`src/rtl/uart_pkg.sv`:
```
// Shared UART definitions: frame state encoding, data width and default oversampling.
package uart_pkg;

    localparam int unsigned UART_DATA_W     = 8;
    localparam int unsigned UART_OVERSAMPLE = 16;

    typedef enum logic [1:0] {
        ST_IDLE,
        ST_START,
        ST_DATA,
        ST_STOP
    } uart_state_t;

endpackage

```
`src/rtl/uart_tx_fifo.sv`:
```
// Byte FIFO for the UART transmitter: first-word-fall-through, one wrap bit per pointer.
module uart_tx_fifo
    import uart_pkg::*;
#(
    parameter int unsigned DEPTH = 4,
    parameter int unsigned WIDTH = UART_DATA_W
) (
    input  logic             clk,
    input  logic             rst_n,
    input  logic             push,
    input  logic             pop,
    input  logic [WIDTH-1:0] din,
    output logic [WIDTH-1:0] dout,
    output logic             full,
    output logic             empty
);

    localparam int unsigned AW = $clog2(DEPTH);

    logic [AW:0]      wr_ptr;
    logic [AW:0]      rd_ptr;
    logic [WIDTH-1:0] mem [DEPTH];
    logic             do_push;
    logic             do_pop;

    assign empty   = (wr_ptr == rd_ptr);
    assign full    = (wr_ptr[AW-1:0] == rd_ptr[AW-1:0]) && (wr_ptr[AW] != rd_ptr[AW]);
    assign do_push = push && !full;
    assign do_pop  = pop && !empty;
    assign dout    = mem[rd_ptr[AW-1:0]];

    always_ff @(posedge clk or negedge rst_n) begin
        if (!rst_n) begin
            wr_ptr <= '0;
            rd_ptr <= '0;
        end else begin
            if (do_push) begin
                wr_ptr <= wr_ptr + (AW + 1)'(1);
            end
            if (do_pop) begin
                rd_ptr <= rd_ptr + (AW + 1)'(1);
            end
        end
    end

    always_ff @(posedge clk) begin
        if (do_push) begin
            mem[wr_ptr[AW-1:0]] <= din;
        end
    end

endmodule

```
`src/rtl/uart_tx.sv`:
```
// 8N1 UART transmitter, LSB first, paced by a synchronised 16x-baud strobe and fed from a byte FIFO.
module uart_tx
    import uart_pkg::*;
#(
    parameter int unsigned OVERSAMPLE = UART_OVERSAMPLE,
    parameter int unsigned FIFO_DEPTH = 4
) (
    input  logic                   clk,
    input  logic                   rst_n,
    input  logic                   tx_clk,
    input  logic                   enabled,
    input  logic [UART_DATA_W-1:0] data,
    input  logic                   valid,
    output logic                   ready,
    output logic                   tx,
    output logic                   busy,
    output logic                   done
);

    localparam int unsigned     TW        = $clog2(OVERSAMPLE);
    localparam logic [TW-1:0]   TICK_LAST = TW'(OVERSAMPLE - 1);
    localparam logic [2:0]      BIT_LAST  = 3'd7;

    logic tx_clk_meta;
    logic tx_clk_sync;
    logic tx_clk_prev;
    logic tick;

    logic                   fifo_full;
    logic                   fifo_empty;
    logic [UART_DATA_W-1:0] fifo_dout;
    logic                   push;
    logic                   pop;

    uart_state_t            state;
    uart_state_t            state_next;
    logic [TW-1:0]          tick_cnt;
    logic [TW-1:0]          tick_cnt_next;
    logic [2:0]             bit_cnt;
    logic [2:0]             bit_cnt_next;
    logic [UART_DATA_W-1:0] sr;
    logic [UART_DATA_W-1:0] sr_next;
    logic                   bit_end;
    logic                   frame_end;

    logic tx_next;
    logic busy_next;
    logic done_next;

    // Registered edge detect puts tick three clk after the tx_clk rise.
    always_ff @(posedge clk or negedge rst_n) begin
        if (!rst_n) begin
            tx_clk_meta <= 1'b0;
            tx_clk_sync <= 1'b0;
            tx_clk_prev <= 1'b0;
            tick        <= 1'b0;
        end else begin
            tx_clk_meta <= tx_clk;
            tx_clk_sync <= tx_clk_meta;
            tx_clk_prev <= tx_clk_sync;
            tick        <= tx_clk_sync && !tx_clk_prev;
        end
    end

    assign ready = !fifo_full;
    assign push  = valid && ready;

    uart_tx_fifo #(
        .DEPTH (FIFO_DEPTH),
        .WIDTH (UART_DATA_W)
    ) u_fifo (
        .clk   (clk),
        .rst_n (rst_n),
        .push  (push),
        .pop   (pop),
        .din   (data),
        .dout  (fifo_dout),
        .full  (fifo_full),
        .empty (fifo_empty)
    );

    always_ff @(posedge clk or negedge rst_n) begin
        if (!rst_n) begin
            state    <= ST_IDLE;
            tick_cnt <= '0;
            bit_cnt  <= '0;
            sr       <= '0;
            tx       <= 1'b1;
            busy     <= 1'b0;
            done     <= 1'b0;
        end else begin
            state    <= state_next;
            tick_cnt <= tick_cnt_next;
            bit_cnt  <= bit_cnt_next;
            sr       <= sr_next;
            tx       <= tx_next;
            busy     <= busy_next;
            done     <= done_next;
        end
    end

    assign bit_end = tick && (tick_cnt == TICK_LAST);

    always_comb begin
        state_next    = state;
        tick_cnt_next = tick_cnt;
        bit_cnt_next  = bit_cnt;
        sr_next       = sr;
        pop           = 1'b0;
        frame_end     = 1'b0;
        case (state)
            ST_IDLE: begin
                if (tick && enabled && !fifo_empty) begin
                    pop           = 1'b1;
                    sr_next       = fifo_dout;
                    tick_cnt_next = '0;
                    bit_cnt_next  = '0;
                    state_next    = ST_START;
                end
            end
            ST_START: begin
                if (bit_end) begin
                    tick_cnt_next = '0;
                    state_next    = ST_DATA;
                end else if (tick) begin
                    tick_cnt_next = tick_cnt + TW'(1);
                end
            end
            ST_DATA: begin
                if (bit_end) begin
                    tick_cnt_next = '0;
                    sr_next       = sr >> 1;
                    bit_cnt_next  = bit_cnt + 3'd1;
                    if (bit_cnt == BIT_LAST) begin
                        state_next = ST_STOP;
                    end
                end else if (tick) begin
                    tick_cnt_next = tick_cnt + TW'(1);
                end
            end
            ST_STOP: begin
                if (bit_end) begin
                    tick_cnt_next = '0;
                    frame_end     = 1'b1;
                    state_next    = ST_IDLE;
                end else if (tick) begin
                    tick_cnt_next = tick_cnt + TW'(1);
                end
            end
            default: begin
                state_next = ST_IDLE;
            end
        endcase
    end

    // Outputs are decoded from the next state so the line register changes on the same edge as the FSM.
    always_comb begin
        tx_next   = 1'b1;
        busy_next = (state_next != ST_IDLE);
        done_next = frame_end;
        case (state_next)
            ST_START: tx_next = 1'b0;
            ST_DATA:  tx_next = sr_next[0];
            default:  tx_next = 1'b1;
        endcase
    end

endmodule

```
`config.mk`:
```
export PLATFORM = ihp-sg13g2
export DESIGN_NAME = uart_tx
export DESIGN_NICKNAME = d
export VERILOG_FILES = /design/src/rtl/uart_pkg.sv /design/src/rtl/uart_tx_fifo.sv /design/src/rtl/uart_tx.sv
export SDC_FILE = /design/constraint.sdc
export NUM_CORES = 1
export LEC_CHECK = 0
export BUFFER_PORTS_ARGS = -buffer_cell sg13g2_buf_2
export CELL_PAD_IN_SITES_DETAIL_PLACEMENT = 1
export CELL_PAD_IN_SITES_GLOBAL_PLACEMENT = 1
export CORE_MARGIN = 20
export CORE_UTILIZATION = 51
export CTS_BUF_LIST = sg13g2_buf_16
export CTS_CLUSTER_DIAMETER = 80
export DETAILED_ROUTE_END_ITERATION = 10
export PLACE_DENSITY_LB_ADDON = 0.08
export REMOVE_ABC_BUFFERS = 1
export SETUP_SLACK_MARGIN = 0.3
export SYNTH_ARGS = -nofsm -noshare
export SYNTH_HDL_FRONTEND = slang
export SYNTH_SLANG_ARGS = --single-unit
```
`constraint.sdc`:
```
create_clock -name clk -period 1.3 [get_ports clk]
set_input_delay 0.195 -clock clk [delete_from_list [all_inputs] [get_ports clk]]
set_output_delay 0.195 -clock clk [all_outputs]
set_load 0.02 [all_outputs]
```
# After elaboration in Yosys (flattened, before gate mapping)
# Memory sizes are Yosys's and may differ from the RTL's.
# Cells that the tools add are included.
[classes] addsub=4 n_eq_ne=13 mux=23 reduce_logical=17
[ops] op="$mux 8" n=2
[ops] op="$pmux 8 s2" n=1
[ops] op="$mux 4" n=3
[ops] op="$mux 2" n=5
[ops] op="$add 3x1->3 const B" n=3
[ops] op="$logic_and 1x1->1" n=8
[ops] op="$pmux 2 s4" n=1
[ops] op="$pmux 4 s2" n=1
[ops] op="$eq 2x2->1 const B" n=3
[ops] op="$mux 1" n=6
[ops] op="$mux 3" n=2
[ops] op="$pmux 3 s2" n=1
[ops] op="$add 4x1->4 const B" n=1
[ops] op="$eq 2x1->1 const B" n=2
[ops] op="$eq 4x4->1 const B" n=1
[ops] op="$ne 2x2->1 const B" n=2
[ops] op="$reduce_bool 2->1" n=2
[ops] op="$eq 3x3->1" n=1
[ops] op="$eq 3x3->1 const B" n=1
[ops] op="$logic_not 1->1" n=3
[ops] op="$ne 3x1->1 const B" n=1
[ops] op="$reduce_and 3->1" n=1
[ops] op="$reduce_or 3->1" n=1
[ops] op="$eq 2x2->1" n=1
[ops] op="other kinds (4)" n=4
[totals] regBits=30 mem_bits_rw=32 input_bits=13 out_inout_bits=4 word_cells=72 mem_count=1
[mem_list] memory="u_fifo.mem" depth=4 word_bits=8 rd=1 rd_ports_with_merged_regs=0 wr=1 line_no="uart_tx_fifo.sv:22" text="logic [WIDTH-1:0] mem [DEPTH];"

# Logic depth before layout (Yosys ltp)
# Gate-level depths: netlist (run 1).
[depth] depth_word=7 ltp_mapped=7 depth_no_buf=4

# Cells and area by module
# Synthesis (run 1) repeated with hierarchy kept, for this count alone.
[hier_totals] hier_cells=233 hier_area_um2=5210.6
[modules_own_cells] module="uart_tx_fifo" instances=1 cells_each=121 area_per_inst_um2=3213.3 seq_area_each_um2=1861.6
[modules_own_cells] module="uart_tx" instances=1 cells_each=112 area_per_inst_um2=1997.3 seq_area_each_um2=1175.7

# Worst setup path before layout (run 1)
# Ideal clock, no wire load.
[synth_timing] path_type="register to register" from="register u_fifo.wr_ptr[0]" to="memory u_fifo.mem[3][0] (netlist name)" arrival_time_ns=0.896 slack_ns=0.283 stages_incl_launch_ff=7 path_buffers=2 cell_sequence="dfrbpq_1 xnor2_1 nand3b_1 buf_4 nand4_1 buf_4 mux2_1"
[synth_via] elab_chain_len=7
[synth_rtl] element="start, declared" line_no="uart_tx_fifo.sv:20" text="logic [AW:0] wr_ptr;"
[synth_rtl] element="start signal, assigned" line_no="uart_tx_fifo.sv:38" text="wr_ptr <= wr_ptr + (AW + 1)'(1);"
[synth_rtl] element="$eq 2x2->1 *" line_no="uart_tx_fifo.sv:27" text="assign full = (wr_ptr[AW-1:0] == rd_ptr[AW-1:0]) && (wr_ptr[AW] != rd_ptr[AW]);"
[synth_rtl] element="$logic_and 1x1->1 *" line_no="uart_tx_fifo.sv:27"
[synth_rtl] element="$logic_not 1->1 *" line_no="uart_tx.sv:65" text="assign ready = !fifo_full;"
[synth_rtl] element="named net ready" line_no="uart_tx.sv:14" text="output logic ready,"
[synth_rtl] element="$logic_and 1x1->1" line_no="uart_tx.sv:66" text="assign push = valid && ready;"
[synth_rtl] element="$logic_and 1x1->1 *" line_no="uart_tx_fifo.sv:28" text="assign do_push = push && !full;"
[synth_rtl] element="$mux 1 *" line_no="uart_tx_fifo.sv:47" text="if (do_push) begin"
[synth_rtl] element="$mux 1 (not written as such) *" line_no="uart_tx_fifo.sv:48" text="mem[wr_ptr[AW-1:0]] <= din;"
[synth_rtl] element="end, declared" line_no="uart_tx_fifo.sv:22"
# Mark *: on every way through the listed nets, which the timed path passes. The rest lies on a longest branch.

# Worst setup path in the final report (run 1)
[layout_timing] from="register u_fifo.wr_ptr[2]" to="memory u_fifo.mem[3][3] (netlist name)"
[layout_via] elab_chain_len=7
[layout_rtl] element="$ne 1x1->1 *" line_no="uart_tx_fifo.sv:27"
[layout_rtl] element="$logic_and 1x1->1 *" line_no="uart_tx_fifo.sv:27"
[layout_rtl] element="$logic_not 1->1 *" line_no="uart_tx_fifo.sv:28, uart_tx.sv:65"
[layout_rtl] element="$logic_and 1x1->1" line_no="uart_tx.sv:66"
[layout_rtl] element="$logic_and 1x1->1 *" line_no="uart_tx_fifo.sv:28"
[layout_rtl] element="$mux 1 *" line_no="uart_tx_fifo.sv:47"
[layout_rtl] element="$mux 1 (not written as such) *" line_no="uart_tx_fifo.sv:48"
# Mark *: on every way between the ends. The rest lies on a longest branch, timed or not.

==> implementation parameters, run 1 <==
Parameter                              Value

Power
  Maximum vdd drop    0.0115 V
  Clock network fraction of design power    28.6%
  Internal portion of total power    6.96 mW
  Part of the total power dissipated in combinational logic    26.3%
  Switching part of the total power    22.5%
  Total leakage power    214 nW
  Sw power    2.02 mW
  Power per standard cell area    1290 nW/µm²
  Share of total power in sequential cells    45.1%

Detailed routing
  Post-detailed-route via-to-cell ratio    6.07
  Routed wire length    9890 µm
  Avg WL per Cell    27.9 µm
  Sum of Metal3 wire segment lengths after detailed routing    3670 µm
  Number of detailed-routing iterations run before antenna repair    4
  DRC    0
  Routed wl Metal4    291 µm
  Remaining antenna violation count after routing    0
  Count of vias placed by the detailed router    2155
  Metal2 wire length    5920 µm
  DR iter-0 viols    119

Yosys
  Sequential-to-total area share from yosys stat    56.6%
  Most used flip-flop cell after synthesis    dfrbpq_1
  Cell Area, Synth    5360 µm²
  #FFs+latches synth    62
  Synthesized instance count    240
  Synthesized area per cell    22.3 µm²
  Total number of yosys warnings    1
  Netlist cell types    31

Clocking
  CTS Buf Count    17
  Clock tree from TritonCTS    built
  Clk Tree Root Cell    buf_16
  Clock tree buffer depth    2
  Clock latency on the worst-skew pair    0.21 ns
  Sinks on Clock Net    62
  Post-CTS Hold Fix Bufs    0
  Clock-pin transition on the worst setup and hold timing paths    0.02 ns
  Depth of the CTS H-tree    4

Die
  Core region area    10000 µm²
  Taps Inserted    0
  Starting utilization of the core area    53.4%
  Ports placed on the boundary    17
  Total number of placement rows    26
  Die Area    20300 µm²
  Width of the die    143 µm
  Die Span Y    143 µm

Finish
  Growth of design area from synthesis to finish    30.2%
  Final antenna diode count    0
  Share of post-route cells with drive strength above 1    20.3%
  Number of cells in the finished layout apart from fillers    355
  Fin nets    368
  Finished layout cell area    6990 µm²

Status
  Run status    complete, but fails checks
  Violated checks    max-fanout violations

Setup path
  Crit. Startpoint    u_fifo.wr_ptr[2]
  Beginning of the worst register-to-register path    u_fifo.wr_ptr[2]
  Setup Crit Path Kind    flip-flop to flip-flop
  WP data arrival    1.37 ns
  Critical Path Source Type    flip-flop
  Required time of the critical path    1.38 ns
  Kind of end point of the critical path    flip-flop
  Critical-path maximum fanout    8

Timing
  Crit path setup slack, layout    0.00999 ns
  Skew final    0.0125 ns
  Final TNS setup    0 ns
  Unrepaired setup endpoints after global routing    yes
  Post-Route Hold Slack    0.0710 ns
  Pins over their fanout limit    1
  Slew at the pin closest to its max-slew limit    0.316 ns
  Relative slew margins    87.4%
  Count of final setup violators    0
  Number of endpoints with negative hold slack in the final report    0
  Count of final max-slew check failures    0
  Max frequency    775 MHz
  Final worst path period share    99.2%
  Final critical-path required period    1.29 ns

Global routing
  Via count of the first global-routing pass    2308
  First-pass GRT wire length    14900 µm
  Aggregate global-route resource usage    6.78%
  Initial antenna violation count    0
  Pin count of the biggest net entering global routing    17
  Overall overflow remaining after global route    0

Placement
  Final weighted congestion in routability-driven placement    0.478
  Cell count after placement    307
  Pre-CTS setup slack    -0.132 ns
  Half-perimeter wire length after placement    6320 µm
  Placed instance area    5820 µm²
  I/O Buffers    16

Job
  Maximum capacitance violations    0

Worst hold path
  Hold WC Path Type    input pin to flip-flop
  Worst min-delay path startpoint    tx_clk
==> per-layer routing <==
layer | vias up | GRT usage, % | share of wire (%)
Metal5 | - | 0 | 0
Metal1 | 1117 | - | -
Metal2 | 997 | 18.8 | 60
Metal3 | 41 | 9.42 | 37
Metal4 | 0 | 0.0933 | 2.9
==> logic make-up after synthesis <==
family / count (synthesis) / synth area share [%]
multiplexers: 43 / 17.5
flip-flops: 62 / 56.6
buffers and inverters: 27 / 4.57
other: 1 / 0.135
XOR/XNOR: 10 / 2.71
AND/OR/NAND/NOR: 72 / 13.2
AO/OA/AOI/OAI: 25 / 5.28
==> per-stage QoR <==
stage                     total power [mW]  util, %
final                                 8.98     69.5
after detailed placement              5.97     57.9
after global routing                  9.32     69.5
after global placement                5.89     57.9
after floorplan                       5.34        -
after CTS                             8.83     67.9
==> power by group through the flow <==
stage	clock network [mW]	registers, mW	logic (mW)
2_1_floorplan	0	4.05	1.29
3_3_place_gp	0	4.03	1.86
3_5_place_dp	0	4.06	1.91
4_1_cts	2.59	4.05	2.19
5_1_grt	2.67	4.11	2.53
6_report	2.57	4.05	2.36
==> area by class of cell <==
cell class                 count  area (µm²)
timing repair buffer          79         766
clock inverter                 2        10.9
tie                           32         232
fill                         562        3060
sequential                    62        3040
multi-input combinational    150        2090
inverter                      13        70.8
clock buffer                  17         771
==> critical path: stages (launching register included) <==
cell	delay (ns)
dfrbpq_2	0.18
xnor2_1	0.12
buf_1	0.10
buf_2	0.07
nand3b_1	0.08
buf_2	0.11
nand4_1	0.20
buf_8	0.16
mux2_1	0.14
==> cell usage after synthesis, types with 3 or more instances <==
cell type | number | area share (%)
nand2_1 | 12 | 1.6
nand3_1 | 17 | 2.9
nand3b_1 | 8 | 1.9
a21o_1 | 6 | 1.4
nand4_1 | 9 | 1.8
mux4_1 | 8 | 5.7
nand2b_1 | 5 | 0.85
buf_4 | 7 | 1.9
xnor2_1 | 10 | 2.7
o21ai_1 | 6 | 1.0
a21oi_1 | 6 | 1.0
and2_1 | 4 | 0.68
buf_1 | 3 | 0.41
dfrbpq_1 | 62 | 57
buf_2 | 3 | 0.51
mux2_1 | 35 | 12
inv_1 | 13 | 1.3
a221oi_1 | 6 | 1.6
and3_1 | 3 | 0.71
==> placed cells by master, fill, tap and decap left out, types with 4 or more instances in the layout <==
cell type,n
a21o_1,6
a21oi_1,4
a221oi_1,6
and2_1,4
buf_1,36
buf_16,17
buf_2,32
buf_4,5
buf_8,6
dfrbpq_1,59
inv_1,15
mux2_1,35
mux4_1,8
nand2_1,10
nand2b_1,5
nand3_1,17
nand3b_1,8
nand4_1,9
o21ai_1,6
tiehi,32
xnor2_1,10
==> final timing paths <==
path | end | slack [ns] | depth (start not counted)
min in group asynchronous | bit_cnt[2] | 0.24 | 1
worst min-delay path | tx_clk_meta | 0.07 | 1
worst max register to register | u_fifo.mem[3][3] | 0.01 | 8
worst min register to register | tx_clk_sync | 0.19 | 0
worst max-delay path | u_fifo.mem[3][3] | 0.01 | 8
max in group asynchronous | sr[7] | 0.73 | 2
==> state kept, by name, summed over array words and instances, names as in the netlist, 2 cells and up <==
signal         flops
u_fifo.wr_ptr      3
tick_cnt           4
u_fifo.mem        32
state              2
u_fifo.rd_ptr      3
bit_cnt            3
sr                 8
==> what timing repair did <==
action                     4_1_cts  5_1_grt
pin swaps                       14        8
setup buffers                   15       14
resized for setup               19       19
setup endpoints to repair       52       58
Note: power is estimated with default switching activity, not from simulation.
==> run 2: changes to the inputs <==
--- a/config.mk
+++ b/config.mk
@@ -5,11 +5,12 @@
 export SDC_FILE = /design/constraint.sdc
 export NUM_CORES = 1
 export LEC_CHECK = 0
+export ABC_AREA = 1
 export BUFFER_PORTS_ARGS = -buffer_cell sg13g2_buf_2
 export CELL_PAD_IN_SITES_DETAIL_PLACEMENT = 1
 export CELL_PAD_IN_SITES_GLOBAL_PLACEMENT = 1
 export CORE_MARGIN = 20
-export CORE_UTILIZATION = 51
+export CORE_UTILIZATION = 48
 export CTS_BUF_LIST = sg13g2_buf_16
 export CTS_CLUSTER_DIAMETER = 80
 export DETAILED_ROUTE_END_ITERATION = 10
==> run 2 against run 1 <==
Area after synthesis shrank 3.4%. Worst setup slack improved by 0.045 ns. Largest power group unchanged. Via count rose by 23%. Sequential share of layout area shrank 2.5 points. Sequential cell count unchanged. Critical endpoint is now sr[6]. The run still ends with max-fanout violations unresolved. Count of clock-buffer cells in the layout did not move.
==> implementation parameters, run 2 <==
Parameter                              Value

Status
  Violated checks    max-fanout violations
  Run status    complete, but fails checks

Finish
  Final antenna diode count    0
  Share of post-route cells with drive strength above 1    31.8%
  Leading cell type in the layout, fill and taps excluded    dfrbpq_1
  Commonest non-fill, non-tap cells in the layout    dfrbpq_1 (55), buf_1 (47), o21ai_1 (44)
  Count of fill cells added during filler insertion    596
  Fin nets    447
  Growth of design area from synthesis to finish    43.4%
  Max reg flops    32

Global routing
  Aggregate global-route resource usage    8.06%
  Pin count of the biggest net entering global routing    17
  Via count of the first global-routing pass    2534
  Overall overflow remaining after global route    0
  Initial antenna violation count    0
  First-pass GRT wire length    17700 µm

Die
  Core region area    10200 µm²
  Die Area    20700 µm²
  Total number of placement rows    26
  Width of the die    144 µm
  Die Span Y    144 µm
  Ports placed on the boundary    17
  Starting utilization of the core area    50.9%
  Taps Inserted    0

Placement
  Half-perimeter wire length after placement    6640 µm
  I/O Buffers    16
  Final weighted congestion in routability-driven placement    0.474
  Pre-CTS setup slack    0.0233 ns

Timing
  Pins over their fanout limit    1
  Max frequency    803 MHz
  Crit path setup slack, layout    0.0553 ns
  Relative slew margins    88.9%
  Unrepaired setup endpoints after global routing    yes
  Final worst path period share    95.7%
  Skew final    0.00642 ns
  Count of final setup violators    0
  Number of endpoints with negative hold slack in the final report    0
  Final critical-path required period    1.24 ns
  Count of final max-slew check failures    0
  Slew at the pin closest to its max-slew limit    0.279 ns
  Post-Route Hold Slack    0.0731 ns

Power
  Sw power    2.42 mW
  Total leakage power    192 nW
  Part of the total power dissipated in combinational logic    28.2%
  Final Power    9.20 mW
  Maximum vdd drop    0.0154 V
  Switching part of the total power    26.3%
  Internal portion of total power    6.78 mW
  Share of total power in sequential cells    43.7%
  Clock network fraction of design power    28.1%
  Power per standard cell area    1240 nW/µm²

Setup path
  Critical Path Source Type    flip-flop
  Kind of end point of the critical path    flip-flop
  Required time of the critical path    1.39 ns
  Critical-path maximum fanout    4
  Setup Crit Path Kind    flip-flop to flip-flop
  WP data arrival    1.33 ns

Yosys
  Synthesized area per cell    17.3 µm²
  Most used flip-flop cell after synthesis    dfrbpq_1
  Sequential-to-total area share from yosys stat    58.6%
  Cell Area, Synth    5180 µm²
  Synthesized instance count    299
  Synth area leaders    dfrbpq_1 (59%), o21ai_1 (7.7%), nand2_1 (7.3%)
  Total number of yosys warnings    1
  Netlist cell types    28
  Most numerous cell in the Yosys netlist    dfrbpq_1
  Area share of the largest cell type after synthesis    58.6%
  Library cell with the largest summed area after synthesis    dfrbpq_1
  #FFs+latches synth    62
  Ranking of synthesized cells by instance count    dfrbpq_1 (62), nand2_1 (52), o21ai_1 (44)

Clocking
  Clock tree from TritonCTS    built
  Depth of the CTS H-tree    4
  Clock-pin transition on the worst setup and hold timing paths    0.02 ns
  Clock latency on the worst-skew pair    0.21 ns
  Clk Tree Root Cell    buf_16
  CTS Buf Count    17
  Clock tree buffer depth    2
  Post-CTS Hold Fix Bufs    0
  Sinks on Clock Net    62

Detailed routing
  Avg WL per Cell    31.6 µm
  Count of vias placed by the detailed router    2643
  Routed wire length    13700 µm
  DR iter-0 viols    203
  DRC    0
  Remaining antenna violation count after routing    0
  Number of detailed-routing iterations run before antenna repair    4
  Post-detailed-route via-to-cell ratio    6.09

Worst hold path
  Hold WC Path Type    input pin to flip-flop

Job
  Maximum capacitance violations    0
[run 2: cell count changes after synthesis, sizes merged, moves of 6 or more]
cell | previous run | this run
nand2 | 13 | 58
mux2 | 35 | 0
o21ai | 6 | 44
mux4 | 8 | 0
a22oi | 1 | 13
a221oi | 6 | 0
nand3b | 8 | 2
nand4 | 9 | 0
inv | 13 | 33
nor2 | 4 | 22
[run 2: per-stage QoR]
step                      std cells  cell area (µm²)  util [%]  TNS (ns)
after floorplan                 319             5180         -         0
after global placement          359             5520      54.2         0
after detailed placement        359             5520      54.2         0
after CTS                       421             7040      69.1         0
after global routing            434             7430      72.9   -0.0159
final                           434             7430      72.9         0
[run 2: path summary, 6_finish.rpt]
path                            slack (ns)                to              from  cells after the start
worst max-delay path                  0.06             sr[6]  u_fifo.rd_ptr[1]                      7
worst min-delay path                  0.07       tx_clk_meta            tx_clk                      1
worst max register to register        0.06             sr[6]  u_fifo.rd_ptr[1]                      7
worst min register to register        0.19       tx_clk_sync       tx_clk_meta                      0
min in group asynchronous             0.22             sr[1]             rst_n                      1
max in group asynchronous             0.73  u_fifo.rd_ptr[0]             rst_n                      2
[run 2: logic make-up after synthesis]
family | count (synthesis) | share of synthesized area, %
flops | 62 | 58.6
compound gates | 69 | 12.8
simple gates | 116 | 18.4
other cells | 1 | 0.140
xor+xnor | 7 | 1.96
buf+inv | 44 | 8.09
[run 2: final cells by class]
| type | count | area, µm² | area share [%] |
|---|---|---|---|
| clock inverter | 2 | 10.9 | 0.146 |
| sequential | 62 | 3050 | 41.0 |
| clock buffer | 17 | 771 | 10.4 |
| multi-input combinational | 192 | 1900 | 25.6 |
| timing repair buffer | 96 | 1250 | 16.8 |
| inverter | 33 | 212 | 2.86 |
| tie | 32 | 232 | 3.13 |
[run 2: power by group through the flow]
stage / Clock, mW / Sequential (mW) / Combinational (mW)
2_1_floorplan: 0 / 3.88 / 0.967
3_3_place_gp: 0 / 3.93 / 1.38
3_5_place_dp: 0 / 3.95 / 1.44
4_1_cts: 2.60 / 3.97 / 2.04
5_1_grt: 2.69 / 4.07 / 2.80
6_report: 2.59 / 4.02 / 2.59
[run 2: repair_timing]
action / CTS / global route
setup buffers: 43 / 13
cloned: 0 / 0
resized for setup: 76 / 36
endpoints found under the setup margin: 56 / 59
pin swaps: 21 / 19
[run 2: critical path: stages (launching register included)]
cell	delay, ns
dfrbpq_2	0.21
xnor2_1	0.15
nand3_1	0.21
nand3_1	0.16
buf_2	0.15
buf_2	0.09
a21oi_1	0.04
nand2b_1	0.11
[run 2: metal layers]
metal / up-vias / wire [µm] / track usage (%)
Metal1: 1270 / - / -
Metal2: 1279 / 7770 / 22.2
Metal3: 94 / 5120 / 11.4
Metal4: 0 / 812 / 0
Metal5: - / 0 / 0
==> run 3: changes to the inputs <==
--- a/config.mk
+++ b/config.mk
@@ -6,7 +6,7 @@
 export NUM_CORES = 1
 export LEC_CHECK = 0
 export ABC_AREA = 1
-export BUFFER_PORTS_ARGS = -buffer_cell sg13g2_buf_2
+export BUFFER_PORTS_ARGS = -buffer_cell sg13g2_buf_4
 export CELL_PAD_IN_SITES_DETAIL_PLACEMENT = 1
 export CELL_PAD_IN_SITES_GLOBAL_PLACEMENT = 1
 export CORE_MARGIN = 20
@@ -15,7 +15,6 @@
 export CTS_CLUSTER_DIAMETER = 80
 export DETAILED_ROUTE_END_ITERATION = 10
 export PLACE_DENSITY_LB_ADDON = 0.08
-export REMOVE_ABC_BUFFERS = 1
 export SETUP_SLACK_MARGIN = 0.3
 export SYNTH_ARGS = -nofsm -noshare
 export SYNTH_HDL_FRONTEND = slang
==> run 3 against run 2 <==
The flow finishes with violations (max-fanout violations, negative setup slack). Maximum frequency is 11% lower. Core utilization grew 0.45 points. Combinational power shrank 3%. Non-clock buffer count shrank 4. Sequential power about the same. Hold slack got worse by 0.0011 ns. Global-route usage is 0.34 points higher. Largest cell class unchanged.
==> implementation parameters, run 3 (same netlist as run 2, synthesis figures left out) <==
Parameter                              Value

Status
  Run status    complete, but fails checks
  Violated checks    max-fanout violations, negative setup slack

Die
  Width of the die    144 µm
  Taps Inserted    0
  Die Span Y    144 µm
  Die Area    20700 µm²
  Core region area    10200 µm²
  Total number of placement rows    26
  Ports placed on the boundary    17
  Starting utilization of the core area    50.9%

Placement
  Half-perimeter wire length after placement    6600 µm
  Final weighted congestion in routability-driven placement    0.476
  I/O Buffers    16

Detailed routing
  Remaining antenna violation count after routing    0
  Routed wire length    15100 µm
  DRC    0
  Count of vias placed by the detailed router    2794
  Avg WL per Cell    34.0 µm
  Number of detailed-routing iterations run before antenna repair    4
  DR iter-0 viols    230
  Post-detailed-route via-to-cell ratio    6.31

Power
  Maximum vdd drop    0.0127 V
  Power per standard cell area    1240 nW/µm²
  Total leakage power    185 nW

Setup path
  Required time of the critical path    1.40 ns
  Top cell family by delay on the critical path    simple AND/OR/NAND/NOR gates
  CP dominant cell by count    buf_1
  Critical Path Source Type    flip-flop
  Setup Crit Path Kind    flip-flop to flip-flop
  Crit. Startpoint    u_fifo.rd_ptr[0]
  Critical-path maximum fanout    2
  Crit path cell chain    xnor2_1 > nand3b_1 > nand2_2 > buf_1 > buf_1 > buf_1 > buf_1 > buf_2 > nand2_2 > nand3_1
  Worst path max stage delay    0.29 ns
  Crit path buffers/inverters    5
  Kind of end point of the critical path    flip-flop
  Slowest cell on crit path    nand3b_1
  Beginning of the worst register-to-register path    u_fifo.rd_ptr[0]
  WP data arrival    1.49 ns

Timing
  Final critical-path required period    1.39 ns
  Count of final max-slew check failures    0
  Crit path setup slack, layout    -0.0921 ns
  Final worst path period share    107%
  Unrepaired setup endpoints after global routing    yes
  Relative slew margins    88.8%
  Skew final    0.00837 ns
  Post-Route Hold Slack    0.0720 ns
  Slew at the pin closest to its max-slew limit    0.280 ns
  Count of final setup violators    24
  Number of endpoints with negative hold slack in the final report    0
  Max frequency    718 MHz
  Pins over their fanout limit    1

Finish
  Fin nets    443
  Leading cell type in the layout, fill and taps excluded    dfrbpq_1
  Commonest non-fill, non-tap cells in the layout    dfrbpq_1 (54), o21ai_1 (44), inv_1 (40), buf_1 (40), nand2_2 (36)
  Finished Core Util    73.4%
  Share of post-route cells with drive strength above 1    30.7%
  Final antenna diode count    0
  Max reg flops    32
  Growth of design area from synthesis to finish    44.3%

Clocking
  Sinks on Clock Net    62
  CTS Buf Count    17
  Depth of the CTS H-tree    4
  Clock tree from TritonCTS    built
  Clock tree buffer depth    2
  Clock latency on the worst-skew pair    0.21 ns
  Clock-pin transition on the worst setup and hold timing paths    0.02 ns
  Clk Tree Root Cell    buf_16

Global routing
  Overall overflow remaining after global route    0
  Via count of the first global-routing pass    2656
  Aggregate global-route resource usage    8.41%
  Pin count of the biggest net entering global routing    17
  Initial antenna violation count    0
  First-pass GRT wire length    18600 µm

Worst hold path
  Hold WC Path Type    input pin to flip-flop
  Worst min-delay path startpoint    tx_clk

Job
  Maximum capacitance violations    0
==> run 3: layer usage <==
layer	global-route usage, %	vias to the layer above	routed length (µm)
Metal1	-	1281	-
Metal2	23.0	1387	8260
Metal3	11.9	126	5650
Metal4	0	0	1160
Metal5	0	-	0
==> run 3: area by class of cell <==
type,count,area [µm²]
flip-flops and latches,62,3050
repair buffers,92,1250
tie cells,32,232
clock inverters,15,81.6
inverters,33,212
fillers,606,2710
clock buffers,17,771
multi-input cells,192,1880
==> run 3: repair_timing <==
| action | 4_1_cts | 5_1_grt |
|---|---|---|
| gates resized for setup | 65 | 32 |
| setup endpoints to repair | 56 | 58 |
| pin swaps | 20 | 13 |
| hold buffers | 0 | 0 |
| setup buffers | 35 | 15 |
==> run 3: power breakdown <==
part / total [mW] / internal (mW) / switching [mW]
logic: 2.51 / 1.12 / 1.39
clock network: 2.71 / 1.92 / 0.794
registers: 4.05 / 3.67 / 0.375
total: 9.27 / 6.71 / 2.56
==> run 3: worst paths after layout <==
path                               endpoint  slack, ns  cells past startpoint
setup / recovery           u_fifo.wr_ptr[1]      -0.09                     10
hold / removal                  tx_clk_meta       0.07                      1
setup reg to reg           u_fifo.wr_ptr[1]      -0.09                     10
hold reg to reg                 tx_clk_sync       0.20                      0
max in group asynchronous          state[1]       0.78                      2
min in group asynchronous              done       0.19                      1
==> run 3: per-stage QoR <==
stage               instance area [µm²]  instances  total power, mW  TNS, ns  worst slack, ns
floorplan                          5430        330             5.06        0            0.141
global placement                   5670        361             5.39        0           0.0395
detailed placement                 5670        361             5.47        0           0.0159
CTS                                7160        428             8.68        0            0.176
global route                       7480        443             9.60    -2.87           -0.121
finish                             7480        443             9.27   -0.635          -0.0921
